[src/rtl/mcu_block_sequencer_if.sv]
// Block handshake plus the tag bundle describing the block about to be accepted.
interface mcu_block_sequencer_if #(
    parameter int unsigned DIM_W = 16,
    parameter int unsigned QID_W = 2
);
    logic             blk_valid;
    logic             blk_ready;
    logic [1:0]       tag_comp;
    logic [QID_W-1:0] tag_qid;
    logic [DIM_W-1:0] tag_blk_x;
    logic [DIM_W-1:0] tag_blk_y;
    logic [DIM_W-1:0] tag_mcu_x;
    logic [DIM_W-1:0] tag_mcu_y;
    logic             tag_dummy;
    logic             tag_last_in_mcu;

    modport master (
        input  blk_valid,
        output blk_ready, tag_comp, tag_qid, tag_blk_x, tag_blk_y,
               tag_mcu_x, tag_mcu_y, tag_dummy, tag_last_in_mcu
    );

    modport slave (
        output blk_valid,
        input  blk_ready, tag_comp, tag_qid, tag_blk_x, tag_blk_y,
               tag_mcu_x, tag_mcu_y, tag_dummy, tag_last_in_mcu
    );
endinterface

[src/rtl/mcu_block_sequencer.sv]
// Block-order and tag generator: derives MCU geometry from the scan configuration
// and emits per-block component, quant id, coordinates, padding and end-of-MCU flags.
module mcu_block_sequencer #(
    parameter int unsigned MAX_COMP = 3,
    parameter int unsigned DIM_W    = 16,
    parameter int unsigned QID_W    = 2,
    parameter int unsigned MAX_BLK  = 10
) (
    input  logic                      clk,
    input  logic                      rst,
    input  logic                      start_scan,
    input  logic [DIM_W-1:0]          img_width,
    input  logic [DIM_W-1:0]          img_height,
    input  logic [1:0]                num_comp,
    input  logic [3*MAX_COMP-1:0]     comp_h_samp_flat,
    input  logic [3*MAX_COMP-1:0]     comp_v_samp_flat,
    input  logic [QID_W*MAX_COMP-1:0] comp_qid_flat,
    mcu_block_sequencer_if.master     blk,
    output logic                      scan_done,
    output logic                      cfg_error
);
    localparam int unsigned EW = DIM_W + 3;

    typedef enum logic [2:0] {IDLE, CALC1, CALC2, RUN, DONE, ERROR} state_t;
    state_t state;

    logic [DIM_W-1:0] cfg_w, cfg_h;
    logic [1:0]       cfg_n;
    logic [2:0]       h_raw [MAX_COMP];
    logic [2:0]       v_raw [MAX_COMP];
    logic [QID_W-1:0] qid   [MAX_COMP];
    logic [1:0]       lh    [MAX_COMP];
    logic [1:0]       lv    [MAX_COMP];
    logic [1:0]       lhm, lvm;
    logic [DIM_W-1:0] mcus_x, mcus_y;
    logic [DIM_W-1:0] lim_x [MAX_COMP];
    logic [DIM_W-1:0] lim_y [MAX_COMP];

    logic [1:0]       cur_comp, sub_x, sub_y;
    logic [DIM_W-1:0] mcu_x, mcu_y;

    logic             ready_q, t_dummy, t_last;
    logic [1:0]       t_comp;
    logic [QID_W-1:0] t_qid;
    logic [DIM_W-1:0] t_bx, t_by, t_mx, t_my;

    logic             err_c;
    logic [1:0]       lh_c [MAX_COMP];
    logic [1:0]       lv_c [MAX_COMP];
    logic [1:0]       lhm_c, lvm_c;
    logic [5:0]       sum_c;
    logic [EW-1:0]    pw, ph;
    logic [DIM_W-1:0] mcus_x_c, mcus_y_c;
    logic [DIM_W-1:0] lim_x_c [MAX_COMP];
    logic [DIM_W-1:0] lim_y_c [MAX_COMP];

    logic             lsx, lsy, lcomp, lmx, lmy, scan_end;
    logic [1:0]       nx_comp, nx_sx, nx_sy, s_comp, s_sx, s_sy;
    logic [DIM_W-1:0] nx_mx, nx_my, s_mx, s_my, n_bx, n_by, use_lx, use_ly;
    logic             n_dummy, n_last;

    always_comb begin
        err_c = (cfg_n == 2'd0) || (32'(cfg_n) > MAX_COMP);
        lhm_c = '0;
        lvm_c = '0;
        sum_c = '0;
        for (int unsigned c = 0; c < MAX_COMP; c++) begin
            lh_c[c] = '0;
            lv_c[c] = '0;
            if (c < 32'(cfg_n)) begin
                case (h_raw[c])
                    3'd1:    lh_c[c] = 2'd0;
                    3'd2:    lh_c[c] = 2'd1;
                    3'd4:    lh_c[c] = 2'd2;
                    default: err_c = 1'b1;
                endcase
                case (v_raw[c])
                    3'd1:    lv_c[c] = 2'd0;
                    3'd2:    lv_c[c] = 2'd1;
                    3'd4:    lv_c[c] = 2'd2;
                    default: err_c = 1'b1;
                endcase
                if (lh_c[c] > lhm_c) lhm_c = lh_c[c];
                if (lv_c[c] > lvm_c) lvm_c = lv_c[c];
                sum_c = sum_c + (6'd1 << ({1'b0, lh_c[c]} + {1'b0, lv_c[c]}));
            end
        end
        if (cfg_n > 2'd1 && 32'(sum_c) > MAX_BLK) err_c = 1'b1;
        // A single-component scan is one block per MCU whatever its sampling factors
        if (cfg_n == 2'd1) begin
            lh_c[0] = '0;
            lv_c[0] = '0;
            lhm_c   = '0;
            lvm_c   = '0;
        end

        mcus_x_c = DIM_W'(({3'b000, cfg_w} + (EW'(8) << lhm) - EW'(1)) >> (32'd3 + 32'(lhm)));
        mcus_y_c = DIM_W'(({3'b000, cfg_h} + (EW'(8) << lvm) - EW'(1)) >> (32'd3 + 32'(lvm)));
        pw = '0;
        ph = '0;
        for (int unsigned c = 0; c < MAX_COMP; c++) begin
            pw = (({3'b000, cfg_w} << lh[c]) + (EW'(1) << lhm) - EW'(1)) >> lhm;
            ph = (({3'b000, cfg_h} << lv[c]) + (EW'(1) << lvm) - EW'(1)) >> lvm;
            lim_x_c[c] = DIM_W'((pw + EW'(7)) >> 3);
            lim_y_c[c] = DIM_W'((ph + EW'(7)) >> 3);
        end

        lsx      = sub_x == 2'((3'd1 << lh[cur_comp]) - 3'd1);
        lsy      = sub_y == 2'((3'd1 << lv[cur_comp]) - 3'd1);
        lcomp    = cur_comp == cfg_n - 2'd1;
        lmx      = mcu_x == mcus_x - DIM_W'(1);
        lmy      = mcu_y == mcus_y - DIM_W'(1);
        scan_end = lsx && lsy && lcomp && lmx && lmy;
        nx_comp  = cur_comp;
        nx_sx    = '0;
        nx_sy    = sub_y;
        nx_mx    = mcu_x;
        nx_my    = mcu_y;
        if (!lsx) begin
            nx_sx = sub_x + 2'd1;
        end else if (!lsy) begin
            nx_sy = sub_y + 2'd1;
        end else if (!lcomp) begin
            nx_sy   = '0;
            nx_comp = cur_comp + 2'd1;
        end else begin
            nx_sy   = '0;
            nx_comp = '0;
            if (!lmx) begin
                nx_mx = mcu_x + DIM_W'(1);
            end else begin
                nx_mx = '0;
                nx_my = mcu_y + DIM_W'(1);
            end
        end

        // Tags are computed for the position being loaded, so they are ready the cycle after
        s_comp = '0;
        s_sx   = '0;
        s_sy   = '0;
        s_mx   = '0;
        s_my   = '0;
        if (state == RUN) begin
            s_comp = nx_comp;
            s_sx   = nx_sx;
            s_sy   = nx_sy;
            s_mx   = nx_mx;
            s_my   = nx_my;
        end
        use_lx  = (state == CALC2) ? lim_x_c[s_comp] : lim_x[s_comp];
        use_ly  = (state == CALC2) ? lim_y_c[s_comp] : lim_y[s_comp];
        n_bx    = (s_mx << lh[s_comp]) + DIM_W'(s_sx);
        n_by    = (s_my << lv[s_comp]) + DIM_W'(s_sy);
        n_dummy = (n_bx >= use_lx) || (n_by >= use_ly);
        n_last  = (s_sx == 2'((3'd1 << lh[s_comp]) - 3'd1)) &&
                  (s_sy == 2'((3'd1 << lv[s_comp]) - 3'd1)) &&
                  (s_comp == cfg_n - 2'd1);
    end

    always_ff @(posedge clk) begin
        if (rst) begin
            state     <= IDLE;
            cfg_w     <= '0;
            cfg_h     <= '0;
            cfg_n     <= '0;
            lhm       <= '0;
            lvm       <= '0;
            mcus_x    <= '0;
            mcus_y    <= '0;
            for (int unsigned c = 0; c < MAX_COMP; c++) begin
                h_raw[c] <= '0;
                v_raw[c] <= '0;
                qid[c]   <= '0;
                lh[c]    <= '0;
                lv[c]    <= '0;
                lim_x[c] <= '0;
                lim_y[c] <= '0;
            end
            cur_comp  <= '0;
            sub_x     <= '0;
            sub_y     <= '0;
            mcu_x     <= '0;
            mcu_y     <= '0;
            ready_q   <= 1'b0;
            t_comp    <= '0;
            t_qid     <= '0;
            t_bx      <= '0;
            t_by      <= '0;
            t_mx      <= '0;
            t_my      <= '0;
            t_dummy   <= 1'b0;
            t_last    <= 1'b0;
            scan_done <= 1'b0;
            cfg_error <= 1'b0;
        end else if (start_scan) begin
            state <= CALC1;
            cfg_w <= img_width;
            cfg_h <= img_height;
            cfg_n <= num_comp;
            for (int unsigned c = 0; c < MAX_COMP; c++) begin
                h_raw[c] <= comp_h_samp_flat[3*c +: 3];
                v_raw[c] <= comp_v_samp_flat[3*c +: 3];
                qid[c]   <= comp_qid_flat[QID_W*c +: QID_W];
            end
            cur_comp  <= '0;
            sub_x     <= '0;
            sub_y     <= '0;
            mcu_x     <= '0;
            mcu_y     <= '0;
            ready_q   <= 1'b0;
            scan_done <= 1'b0;
            cfg_error <= 1'b0;
        end else begin
            case (state)
                CALC1: begin
                    for (int unsigned c = 0; c < MAX_COMP; c++) begin
                        lh[c] <= lh_c[c];
                        lv[c] <= lv_c[c];
                    end
                    lhm <= lhm_c;
                    lvm <= lvm_c;
                    if (err_c) begin
                        cfg_error <= 1'b1;
                        state     <= ERROR;
                    end else begin
                        state <= CALC2;
                    end
                end
                CALC2: begin
                    mcus_x <= mcus_x_c;
                    mcus_y <= mcus_y_c;
                    for (int unsigned c = 0; c < MAX_COMP; c++) begin
                        lim_x[c] <= lim_x_c[c];
                        lim_y[c] <= lim_y_c[c];
                    end
                    t_comp  <= s_comp;
                    t_qid   <= qid[s_comp];
                    t_bx    <= n_bx;
                    t_by    <= n_by;
                    t_mx    <= s_mx;
                    t_my    <= s_my;
                    t_dummy <= n_dummy;
                    t_last  <= n_last;
                    ready_q <= 1'b1;
                    state   <= RUN;
                end
                RUN: begin
                    if (blk.blk_valid) begin
                        if (scan_end) begin
                            state     <= DONE;
                            scan_done <= 1'b1;
                            ready_q   <= 1'b0;
                        end else begin
                            cur_comp <= s_comp;
                            sub_x    <= s_sx;
                            sub_y    <= s_sy;
                            mcu_x    <= s_mx;
                            mcu_y    <= s_my;
                            t_comp   <= s_comp;
                            t_qid    <= qid[s_comp];
                            t_bx     <= n_bx;
                            t_by     <= n_by;
                            t_mx     <= s_mx;
                            t_my     <= s_my;
                            t_dummy  <= n_dummy;
                            t_last   <= n_last;
                        end
                    end
                end
                default: ;
            endcase
        end
    end

    assign blk.blk_ready       = ready_q;
    assign blk.tag_comp        = t_comp;
    assign blk.tag_qid         = t_qid;
    assign blk.tag_blk_x       = t_bx;
    assign blk.tag_blk_y       = t_by;
    assign blk.tag_mcu_x       = t_mx;
    assign blk.tag_mcu_y       = t_my;
    assign blk.tag_dummy       = t_dummy;
    assign blk.tag_last_in_mcu = t_last;
endmodule

[src/flat_wrapper.sv]
// flat-port wrapper written by rule: the top's interface ports become plain ports
module mcu_block_sequencer_flat 
#(
    parameter int unsigned MAX_COMP = 3,
    parameter int unsigned DIM_W    = 16,
    parameter int unsigned QID_W    = 2,
    parameter int unsigned MAX_BLK  = 10
)
  (clk, rst, start_scan, img_width, img_height, num_comp, comp_h_samp_flat, comp_v_samp_flat, comp_qid_flat, scan_done, cfg_error, blk_blk_valid, blk_blk_ready, blk_tag_comp, blk_tag_qid, blk_tag_blk_x, blk_tag_blk_y, blk_tag_mcu_x, blk_tag_mcu_y, blk_tag_dummy, blk_tag_last_in_mcu);
  mcu_block_sequencer_if #(.DIM_W(DIM_W), .QID_W(QID_W)) blk_i ();
  input  logic clk;
  input  logic rst;
  input  logic start_scan;
  input  logic [DIM_W-1:0] img_width;
  input  logic [DIM_W-1:0] img_height;
  input  logic [1:0] num_comp;
  input  logic [3*MAX_COMP-1:0] comp_h_samp_flat;
  input  logic [3*MAX_COMP-1:0] comp_v_samp_flat;
  input  logic [QID_W*MAX_COMP-1:0] comp_qid_flat;
  output logic scan_done;
  output logic cfg_error;
  input wire logic [$bits(blk_i.blk_valid)-1:0] blk_blk_valid;
  output wire logic [$bits(blk_i.blk_ready)-1:0] blk_blk_ready;
  output wire logic [$bits(blk_i.tag_comp)-1:0] blk_tag_comp;
  output wire logic [$bits(blk_i.tag_qid)-1:0] blk_tag_qid;
  output wire logic [$bits(blk_i.tag_blk_x)-1:0] blk_tag_blk_x;
  output wire logic [$bits(blk_i.tag_blk_y)-1:0] blk_tag_blk_y;
  output wire logic [$bits(blk_i.tag_mcu_x)-1:0] blk_tag_mcu_x;
  output wire logic [$bits(blk_i.tag_mcu_y)-1:0] blk_tag_mcu_y;
  output wire logic [$bits(blk_i.tag_dummy)-1:0] blk_tag_dummy;
  output wire logic [$bits(blk_i.tag_last_in_mcu)-1:0] blk_tag_last_in_mcu;
  assign blk_i.blk_valid = blk_blk_valid;
  assign blk_blk_ready = blk_i.blk_ready;
  assign blk_tag_comp = blk_i.tag_comp;
  assign blk_tag_qid = blk_i.tag_qid;
  assign blk_tag_blk_x = blk_i.tag_blk_x;
  assign blk_tag_blk_y = blk_i.tag_blk_y;
  assign blk_tag_mcu_x = blk_i.tag_mcu_x;
  assign blk_tag_mcu_y = blk_i.tag_mcu_y;
  assign blk_tag_dummy = blk_i.tag_dummy;
  assign blk_tag_last_in_mcu = blk_i.tag_last_in_mcu;
  mcu_block_sequencer #(.MAX_COMP(MAX_COMP), .DIM_W(DIM_W), .QID_W(QID_W), .MAX_BLK(MAX_BLK)) u_core (.clk(clk), .rst(rst), .start_scan(start_scan), .img_width(img_width), .img_height(img_height), .num_comp(num_comp), .comp_h_samp_flat(comp_h_samp_flat), .comp_v_samp_flat(comp_v_samp_flat), .comp_qid_flat(comp_qid_flat), .blk(blk_i), .scan_done(scan_done), .cfg_error(cfg_error));
endmodule
[config.mk]
export PLATFORM = ihp-sg13g2
export DESIGN_NAME = mcu_block_sequencer_flat
export DESIGN_NICKNAME = d
export VERILOG_FILES = /design/src/rtl/mcu_block_sequencer_if.sv /design/src/rtl/mcu_block_sequencer.sv /design/src/flat_wrapper.sv
export SDC_FILE = /design/constraint.sdc
export NUM_CORES = 2
export LEC_CHECK = 0
export BUFFER_PORTS_ARGS = -buffer_cell sg13g2_buf_2
export CAP_MARGIN = 20
export CORE_AREA = 18 18 360 363
export CTS_BUF_LIST = sg13g2_buf_2 sg13g2_buf_4 sg13g2_buf_8
export DETAILED_ROUTE_END_ITERATION = 6
export DIE_AREA = 0 0 378 381
export HOLD_SLACK_MARGIN = 0.1
export PLACE_DENSITY = 0.72
export SLEW_MARGIN = 20
export SYNTH_ARGS = -nofsm -noshare
export SYNTH_HDL_FRONTEND = slang
export SYNTH_SLANG_ARGS = --single-unit
[constraint.sdc]
create_clock -name clk -period 4.3 [get_ports clk]
set_input_delay 0.645 -clock clk [delete_from_list [all_inputs] [get_ports clk]]
set_output_delay 0.645 -clock clk [all_outputs]
set_load 0.02 [all_outputs]
[ihp-sg13g2_excerpts/config.mk]
# Excerpt of ihp-sg13g2/config.mk
# A value set with ?= is a default, which the design's own settings replace.
export DONT_USE_CELLS += \
sg13g2_lgcp_1 \
sg13g2_sighold \
sg13g2_slgcp_1 \
sg13g2_dfrbp_2
export CORE_MARGIN ?= 17.5
export PLACE_DENSITY ?= 0.65
export MIN_ROUTING_LAYER    ?= Metal2
export MAX_ROUTING_LAYER    ?= Metal5
[ihp-sg13g2_excerpts/tech.lef]
# Excerpt of ihp-sg13g2/lef/sg13g2_tech.lef
LAYER Metal1
  TYPE ROUTING ;
  DIRECTION HORIZONTAL ;
  PITCH 0.42 ;
  WIDTH 0.16 ;
END Metal1
LAYER Metal2
  TYPE ROUTING ;
  DIRECTION VERTICAL ;
  PITCH 0.48 ;
  WIDTH 0.20 ;
END Metal2
LAYER Metal3
  TYPE ROUTING ;
  DIRECTION HORIZONTAL ;
  PITCH 0.42 ;
  WIDTH 0.20 ;
END Metal3
LAYER Metal4
  TYPE ROUTING ;
  DIRECTION VERTICAL ;
  PITCH 0.48 ;
  WIDTH 0.20 ;
END Metal4
LAYER Metal5
  TYPE ROUTING ;
  DIRECTION HORIZONTAL ;
  PITCH 0.42 ;
  WIDTH 0.20 ;
END Metal5
# Excerpt of ihp-sg13g2/lef/sg13g2_stdcell.lef
SITE CoreSite
  CLASS CORE ;
  SIZE 0.48 BY 3.78 ;
END CoreSite
[ihp-sg13g2_excerpts/setRC.tcl]
# Excerpt of ihp-sg13g2/setRC.tcl
# Resistance in kohm and capacitance in pF, per um of wire. Final timing uses extracted values instead.
set_layer_rc -layer Metal2 -resistance 2.53519E-03 -capacitance 1.69121E-04
set_layer_rc -layer Metal3 -resistance 1.54329E-03 -capacitance 1.82832E-04
set_layer_rc -layer Metal4 -resistance 6.31424E-04 -capacitance 1.66454E-04
set_layer_rc -layer Metal5 -resistance 6.84051E-04 -capacitance 8.57431E-05
set_wire_rc -signal -resistance 2.07259E-03 -capacitance 1.73072E-04
set_wire_rc -clock -resistance 2.48603E-03 -capacitance 1.44812E-04
[ihp-sg13g2_excerpts/cells.lib]
/* Parts of the Liberty data used for synthesis and timing (excerpt, values as in the source).
   Cells: for some kinds of gate, the type with the most total area after synthesis. Some cells of
   the worst setup path after layout are included. Delay tables are given for some arcs of that
   path. Of an arc's conditions, only those that set its delay on the path are kept. Other cells,
   attributes and tables are omitted. */
/* ihp-sg13g2/lib/sg13g2_stdcell_typ_1p20V_25C.lib */
library (sg13g2_stdcell_typ_1p20V_25C) {
  delay_model : table_lookup;
  capacitive_load_unit (1,pf);
  leakage_power_unit : "1pW";
  time_unit : "1ns";
  voltage_unit : "1V";
  nom_temperature : 25;
  nom_voltage : 1.2;
  operating_conditions (sg13g2_stdcell_typ_1p20V_25C) {
    process : 1;
    temperature : 25;
    voltage : 1.2;
  }
  lu_table_template (TIMING_DELAY_7x7ds1) {
    variable_1 : input_net_transition;
    variable_2 : total_output_net_capacitance;
  }
  cell (sg13g2_a21o_1) {
    area : 12.7008;
    pin (X) {
      direction : "output";
      function : "((A1*A2)+B1)";
      timing () {
        related_pin : "B1";
        timing_sense : positive_unate;
        timing_type : combinational;
        when : "(A1 * !A2)";
        cell_rise (TIMING_DELAY_7x7ds1) {
          index_1 ("0.0186, 0.0966, 0.174, 0.3294, 0.6408, 1.263, 2.5074");
          index_2 ("0.001, 0.0234, 0.039, 0.0648, 0.108, 0.18, 0.3");
          values ( \
            "0.0528939, 0.119182, 0.162454, 0.234033, 0.353477, 0.552233, 0.883901", \
            "0.0869486, 0.154797, 0.198204, 0.269648, 0.389098, 0.588219, 0.919637", \
            "0.1082, 0.178382, 0.221807, 0.293328, 0.412742, 0.611809, 0.94361", \
            "0.137853, 0.21279, 0.256154, 0.327663, 0.447181, 0.64617, 0.977618", \
            "0.178423, 0.263195, 0.306937, 0.377996, 0.497731, 0.696729, 1.02797", \
            "0.22932, 0.331993, 0.376173, 0.446838, 0.56613, 0.765371, 1.09687", \
            "0.294517, 0.42102, 0.470715, 0.5439, 0.663556, 0.86313, 1.19448" \
          );
        }
      }
    }
    pin (A1) {
      direction : "input";
      capacitance : 0.00271758;
    }
    pin (A2) {
      direction : "input";
      capacitance : 0.00280734;
    }
    pin (B1) {
      direction : "input";
      capacitance : 0.00263163;
    }
  }
  cell (sg13g2_a21oi_1) {
    area : 9.072;
    cell_leakage_power : 114.477;
    pin (Y) {
      direction : "output";
      function : "!((A1*A2)+B1)";
    }
    pin (A1) {
      direction : "input";
      capacitance : 0.00301392;
    }
    pin (A2) {
      direction : "input";
      capacitance : 0.00304949;
    }
    pin (B1) {
      direction : "input";
      capacitance : 0.00287829;
    }
  }
  cell (sg13g2_and3_2) {
    area : 12.7008;
    pin (X) {
      direction : "output";
      function : "(A*B*C)";
      timing () {
        related_pin : "C";
        timing_sense : positive_unate;
        timing_type : combinational;
        cell_fall (TIMING_DELAY_7x7ds1) {
          index_1 ("0.0186, 0.0966, 0.174, 0.3294, 0.6408, 1.263, 2.5074");
          index_2 ("0.001, 0.0468, 0.078, 0.1296, 0.216, 0.36, 0.6");
          values ( \
            "0.0819688, 0.148998, 0.184927, 0.243064, 0.339469, 0.499753, 0.766533", \
            "0.122864, 0.19063, 0.226637, 0.284784, 0.381292, 0.541547, 0.808265", \
            "0.15307, 0.222733, 0.258793, 0.317015, 0.413461, 0.573783, 0.840788", \
            "0.198512, 0.272088, 0.308413, 0.366562, 0.463003, 0.623016, 0.889708", \
            "0.263073, 0.345346, 0.38269, 0.440549, 0.536703, 0.696768, 0.96304", \
            "0.345412, 0.442281, 0.481184, 0.540064, 0.636602, 0.796243, 1.06186", \
            "0.447722, 0.565987, 0.609062, 0.670571, 0.765826, 0.92591, 1.19032" \
          );
        }
      }
    }
    pin (A) {
      direction : "input";
      capacitance : 0.00255446;
    }
    pin (B) {
      direction : "input";
      capacitance : 0.00252396;
    }
    pin (C) {
      direction : "input";
      capacitance : 0.00252784;
    }
  }
  cell (sg13g2_dfrbpq_1) {
    area : 48.9888;
    cell_leakage_power : 510.516;
    pin (Q) {
      direction : "output";
      function : "IQ";
    }
    pin (CLK) {
      direction : "input";
      capacitance : 0.00276968;
    }
    pin (D) {
      direction : "input";
      capacitance : 0.00141962;
    }
    pin (RESET_B) {
      direction : "input";
      capacitance : 0.00508666;
    }
    ff (IQ,IQN) {
      clear : "RESET_B'";
      clocked_on : "CLK";
      next_state : "D";
    }
  }
  cell (sg13g2_mux2_1) {
    area : 18.144;
    cell_leakage_power : 246.339;
    pin (X) {
      direction : "output";
      function : "(!S*A0)+(S*A1)";
    }
    pin (A0) {
      direction : "input";
      capacitance : 0.00278055;
    }
    pin (A1) {
      direction : "input";
      capacitance : 0.00288461;
    }
    pin (S) {
      direction : "input";
      capacitance : 0.00505031;
    }
  }
  cell (sg13g2_nand2_1) {
    area : 7.2576;
    cell_leakage_power : 81.2456;
    pin (Y) {
      direction : "output";
      function : "!(A*B)";
    }
    pin (A) {
      direction : "input";
      capacitance : 0.00288593;
    }
    pin (B) {
      direction : "input";
      capacitance : 0.00297812;
    }
  }
}
---- Use of the excerpt's cells after synthesis ----
instances and area
  cell              number  total area (um^2)
  dfrbpq_1          314     15,382.5
  mux2_1            255     4,626.7
  nand2_1           600     4,354.6
  a21oi_1           422     3,828.4
  a21o_1            105     1,333.6
  and3_2            4       50.8
  other types (35)  3,388   34,019.7
  total             5,088   63,596.2

---- Slew, load and delay along the final worst setup path ----
Loads are pin plus wire capacitance. Wire resistance can move a delay away from a plain table lookup.
start of the path
  path kind ............................... register to register
  launch clock arrival .................... 0.3200 ns
arc by arc
  cell      arc       edges         wire delay to the input (ns)  input slew (ns)  output load (pF)  cell delay (ns)  output arrival (ns)
  dfrbpq_2  CLK to Q  rise to rise  0.0000                        0.0316           0.0493            0.2486           0.5686
  mux2_1    S to X    rise to fall  0.0008                        0.1070           0.0156            0.2176           0.7870
  a22oi_1   B1 to Y   fall to rise  0.0003                        0.0725           0.0221            0.2061           0.9934
  nand3b_1  C to Y    rise to fall  0.0003                        0.2174           0.0088            0.1633           1.1570
  and3_2    C to X    fall to fall  0.0001                        0.1096           0.0276            0.1670           1.3241
  buf_1     A to X    fall to fall  0.0007                        0.0592           0.0259            0.1310           1.4558
  buf_2     A to X    fall to fall  0.0002                        0.0863           0.0473            0.1550           1.6111
  nor3_1    B to Y    fall to rise  0.0004                        0.0820           0.0046            0.1239           1.7354
  o21ai_1   A2 to Y   rise to fall  0.0000                        0.1138           0.0138            0.1278           1.8633
  buf_1     A to X    fall to fall  0.0002                        0.1040           0.0335            0.1662           2.0296
  buf_2     A to X    fall to fall  0.0003                        0.1096           0.0421            0.1571           2.1870
  o21ai_1   A1 to Y   fall to rise  0.0008                        0.0782           0.0042            0.1115           2.2993
  nand3b_1  C to Y    rise to fall  0.0000                        0.0860           0.0095            0.1353           2.4346
  a221oi_1  C1 to Y   fall to rise  0.0001                        0.1164           0.0125            0.1833           2.6181
  and4_2    A to X    rise to rise  0.0002                        0.2172           0.0244            0.2661           2.8844
  and3_2    B to X    rise to rise  0.0008                        0.0855           0.0082            0.1630           3.0482
  buf_2     A to X    rise to rise  0.0000                        0.0449           0.0387            0.1260           3.1743
  nand4_1   C to Y    rise to fall  0.0013                        0.0880           0.0157            0.2210           3.3966
  a21oi_1   A2 to Y   fall to rise  0.0003                        0.2059           0.0092            0.1605           3.5574
  a22oi_1   A2 to Y   rise to fall  0.0001                        0.1149           0.0050            0.1019           3.6594
  o21ai_1   A2 to Y   fall to rise  0.0000                        0.0885           0.0221            0.2383           3.8977
  a22oi_1   A2 to Y   rise to fall  0.0007                        0.2458           0.0287            0.2618           4.1602
  o21ai_1   B1 to Y   fall to rise  0.0012                        0.2030           0.0071            0.1006           4.2620
  a21o_1    B1 to X   rise to rise  0.0001                        0.1060           0.0036            0.0976           4.3597
at the end point
  arrival time ............................ 4.3597 ns
  data required time ...................... 4.5061 ns
  slack ................................... 0.1464 ns

==> results.md <==
- Status: finished clean
- Share of cells above drive strength 1: 5.159%
- Vias in the first global route: 34,010
- Worst stage delay on the critical path: 270 ps
- Antenna cells: 0
- First-pass iteration count of the detailed router: 5
- FP Rows: 91
- Post-Syn Area: 63,600 um2
- VDD IR max: 4524 uV
- CP most frequent cell: o21ai_1
- Reg2Reg Setup Slack: 150 ps
- Crit Path Max Fanout: 8
- Post-synth top cells: nand2_1 (600), buf_1 (450), a21oi_1 (422), nor2_1 (410), o21ai_1 (376)
- Post-CTS Hold Buffers: 0
- Crit Path Category: reg -> reg
- Via-per-instance ratio: 6.794
- Top FF cell, synth: dfrbpq_1
- TritonCTS clock tree: built
- Area share of the largest cell type after synthesis: 24.19%
- First-pass GRT wire length: 234.6 mm
- Max Root-Sink Buffers: 3
- CP bufs+invs: 5
- Reg area: 15,380 um2
- Critical Path AT: 4360 ps
- Die Y: 381 um
- Hold Fails Final Rpt: 0
- Num ports: 135
- Slowest CP cell: and4_2
- Minimum clock period: 4154 ps
- Leading cell type by number of instances after synthesis: nand2_1
- Power Total: 6.650 mW
- Via count: 36,480
- Synth cell types: 41
- Detail Route Antenna Nets: 0
- Mean routed wirelength per cell: 29.02 um
- Die Wd: 378 um
- Fin crit share: 96.60%
- Cell taking the most area after synthesis: dfrbpq_1
- FMAX: 240.8 MHz
- All-Layer GR Usage: 13.59%
- Gr ovfl total: 0
- Setup Skew: 22.55 ps
- Nets: 5,417
- CTS buffer count: 50
- Filler Cell Count: 6,942
- CTS root buffer: buf_8
- Hold crit path type: reg -> reg
- Worst path cell trace: mux2_1, a22oi_1, nand3b_1, and3_2, buf_1, buf_2, nor3_1, o21ai_1, buf_1, buf_2, o21ai_1, nand3b_1, a221oi_1, and4_2, and3_2, buf_2, nand4_1, a21oi_1, a22oi_1, o21ai_1, a22oi_1, o21ai_1, a21o_1
- Hpwl dp: 128.1 mm
- # DRC: 0
- Synth Area per Inst: 12.50 um2
- Top area cells in the synthesized netlist: dfrbpq_1 (24%), mux2_1 (7.3%), nand2_1 (6.8%)
- Placed cells: 5,273
- Initial DRC count: 2,981
- Latest clock arrival within the worst-skew pair: 330 ps
- Area growth, synth to finish: 2.696%
- Final Util: 55.56%
- Starting density of the core: 54.10%
- Largest net degree at the start of global routing: 9
- TAP cells: 0
- Critical Path RT: 4510 ps
- Leak: 3468 nW
- Final WL: 155.8 mm
- RSZ-0062 raised after global routing: yes
- Post-synthesis cell count: 5,088
- P per Cell Area: 101.8 nW/um2
- Sequential share of the synthesized area: 24.19%
- Crit path max-delay family: compound AO/OA/AOI/OAI gates
- Worst-Margin Slew: 537.1 ps
- Final number of setup-violating endpoints: 0
- Synthesis Warnings: 6
- Multi-input gate area: 39,970 um2
- #FFs+latches synth: 314
- Pins over their fanout limit: 0
- H-tree levels: 3
- Startpoint types: register
- MaxCap Viol Count: 0
- GP Congestion: 0.5613
- Clk sinks: 314
- Die Footprint: 144,000 um2
- Max Transition Viols Final: 0
- Crit path capture type: register
- Initial antenna violation count: 1
- Post-Layout Cell Count: 5,369
- Slew HR: 78.58%
- Clock-pin slew on the worst setup and hold paths: 30 ps
- Buffers on Ports: 134
- CORE AREA: 117,600 um2
==> cells in the final DEF (no fill, tap or decap), drive strengths merged, types with 181 or more instances in the layout <==
cell    synthesis  layout
dfrbpq        314     314
o21ai         376     376
xnor2         181     181
a21oi         428     428
nor2          414     414
inv           221     228
a22oi         200     200
tiehi           1     314
buf           749     710
mux2          255     255
nand2         602     602
==> worst register-to-register path, stage delays in order, from the launching register on <==
cell	delay, ps
dfrbpq_2	250
mux2_1	220
a22oi_1	210
nand3b_1	160
and3_2	170
buf_1	130
buf_2	160
nor3_1	120
o21ai_1	130
buf_1	170
buf_2	160
o21ai_1	110
nand3b_1	140
a221oi_1	180
and4_2	270
and3_2	160
buf_2	130
nand4_1	220
a21oi_1	160
a22oi_1	100
o21ai_1	240
a22oi_1	260
o21ai_1	100
a21o_1	100
==> flip-flops by register name, indices dropped and copies added, names as in the netlist, 3 cells and up, named ones only <==
| name | flops |
|---|---|
| u_core.lim_x | 48 |
| u_core.lim_y | 48 |
| u_core.blk.tag_blk_x | 16 |
| u_core.blk.tag_blk_y | 16 |
| u_core.blk.tag_mcu_x | 16 |
| u_core.blk.tag_mcu_y | 16 |
| u_core.cfg_h | 16 |
| u_core.cfg_w | 16 |
| u_core.mcu_x | 16 |
| u_core.mcu_y | 16 |
| u_core.mcus_x | 14 |
| u_core.mcus_y | 14 |
| u_core.h_raw | 9 |
| u_core.v_raw | 9 |
| u_core.lh | 6 |
| u_core.lv | 6 |
| u_core.qid | 6 |
| u_core.state | 3 |
==> final cells by class <==
class,count,area share [%]
sequential,314,23.55
clock inverter,7,0.06111
inverter,221,1.850
tie,314,3.489
clock buffer,59,2.131
multi-input combinational,3803,61.19
timing repair buffer,651,7.728
==> where the power goes <==
group | internal, mW | switching, mW
Clock | 1.01 | 0.813
Combinational | 0.290 | 0.511
Sequential | 3.98 | 0.0340
Total | 5.29 | 1.36
==> cell families (layout without fill, tap and decap cells) <==
kind of cell,Yosys count,in the layout,synth area share (%)
multiplexers,277,277,8.593
other,1,314,0.01141
AO/OA/AOI/OAI,1253,1253,20.32
XOR/XNOR,268,268,6.117
AND/OR/NAND/NOR,2005,2005,27.73
flip-flops,314,314,24.19
buffers and inverters,970,938,13.05
==> timing repair <==
item | 4_1_cts | 5_1_grt
setup buffers | 3 | 27
pin swaps | 4 | 17
gates resized for setup | 3 | 12
endpoints found under the setup margin | 1 | 4
==> routing by layer <==
| layer | global-route usage [%] | vias to the layer above | routed length [um] |
|---|---|---|---|
| Metal4 | 0.5818 | 33 | 12490 |
| Metal5 | 0 | - | 318 |
| Metal2 | 33.66 | 16850 | 74940 |
| Metal3 | 21.41 | 1698 | 68080 |
| Metal1 | - | 17890 | - |
==> through the flow <==
step | hold WS, ps | TNS [ps] | instance area [um2] | worst slack [ps]
after floorplan | 262.1 | 0 | 65880 | 1079
after global placement | 273.8 | 0 | 63580 | 70.41
after detailed placement | 277.6 | -33.87 | 63580 | -33.87
after CTS | 286.4 | 0 | 65040 | 8.499
after global routing | 303.8 | -21.26 | 65320 | -21.26
final | 287.9 | 0 | 65320 | 146.3
==> path summary, 6_finish.rpt <==
path | startpoint | cells past startpoint | endpoint
min | u_core.lim_y[2][14]$_SDFFCE_PN0P_ | 2 | u_core.lim_y[2][14]$_SDFFCE_PN0P_
min reg2reg | u_core.lim_y[2][14]$_SDFFCE_PN0P_ | 2 | u_core.lim_y[2][14]$_SDFFCE_PN0P_
max | register | 23 | u_core.blk.tag_dummy$_SDFFE_PP0P_
max reg2reg | register | 23 | u_core.blk.tag_dummy$_SDFFE_PP0P_
Note: power is estimated with default switching activity, not from simulation.
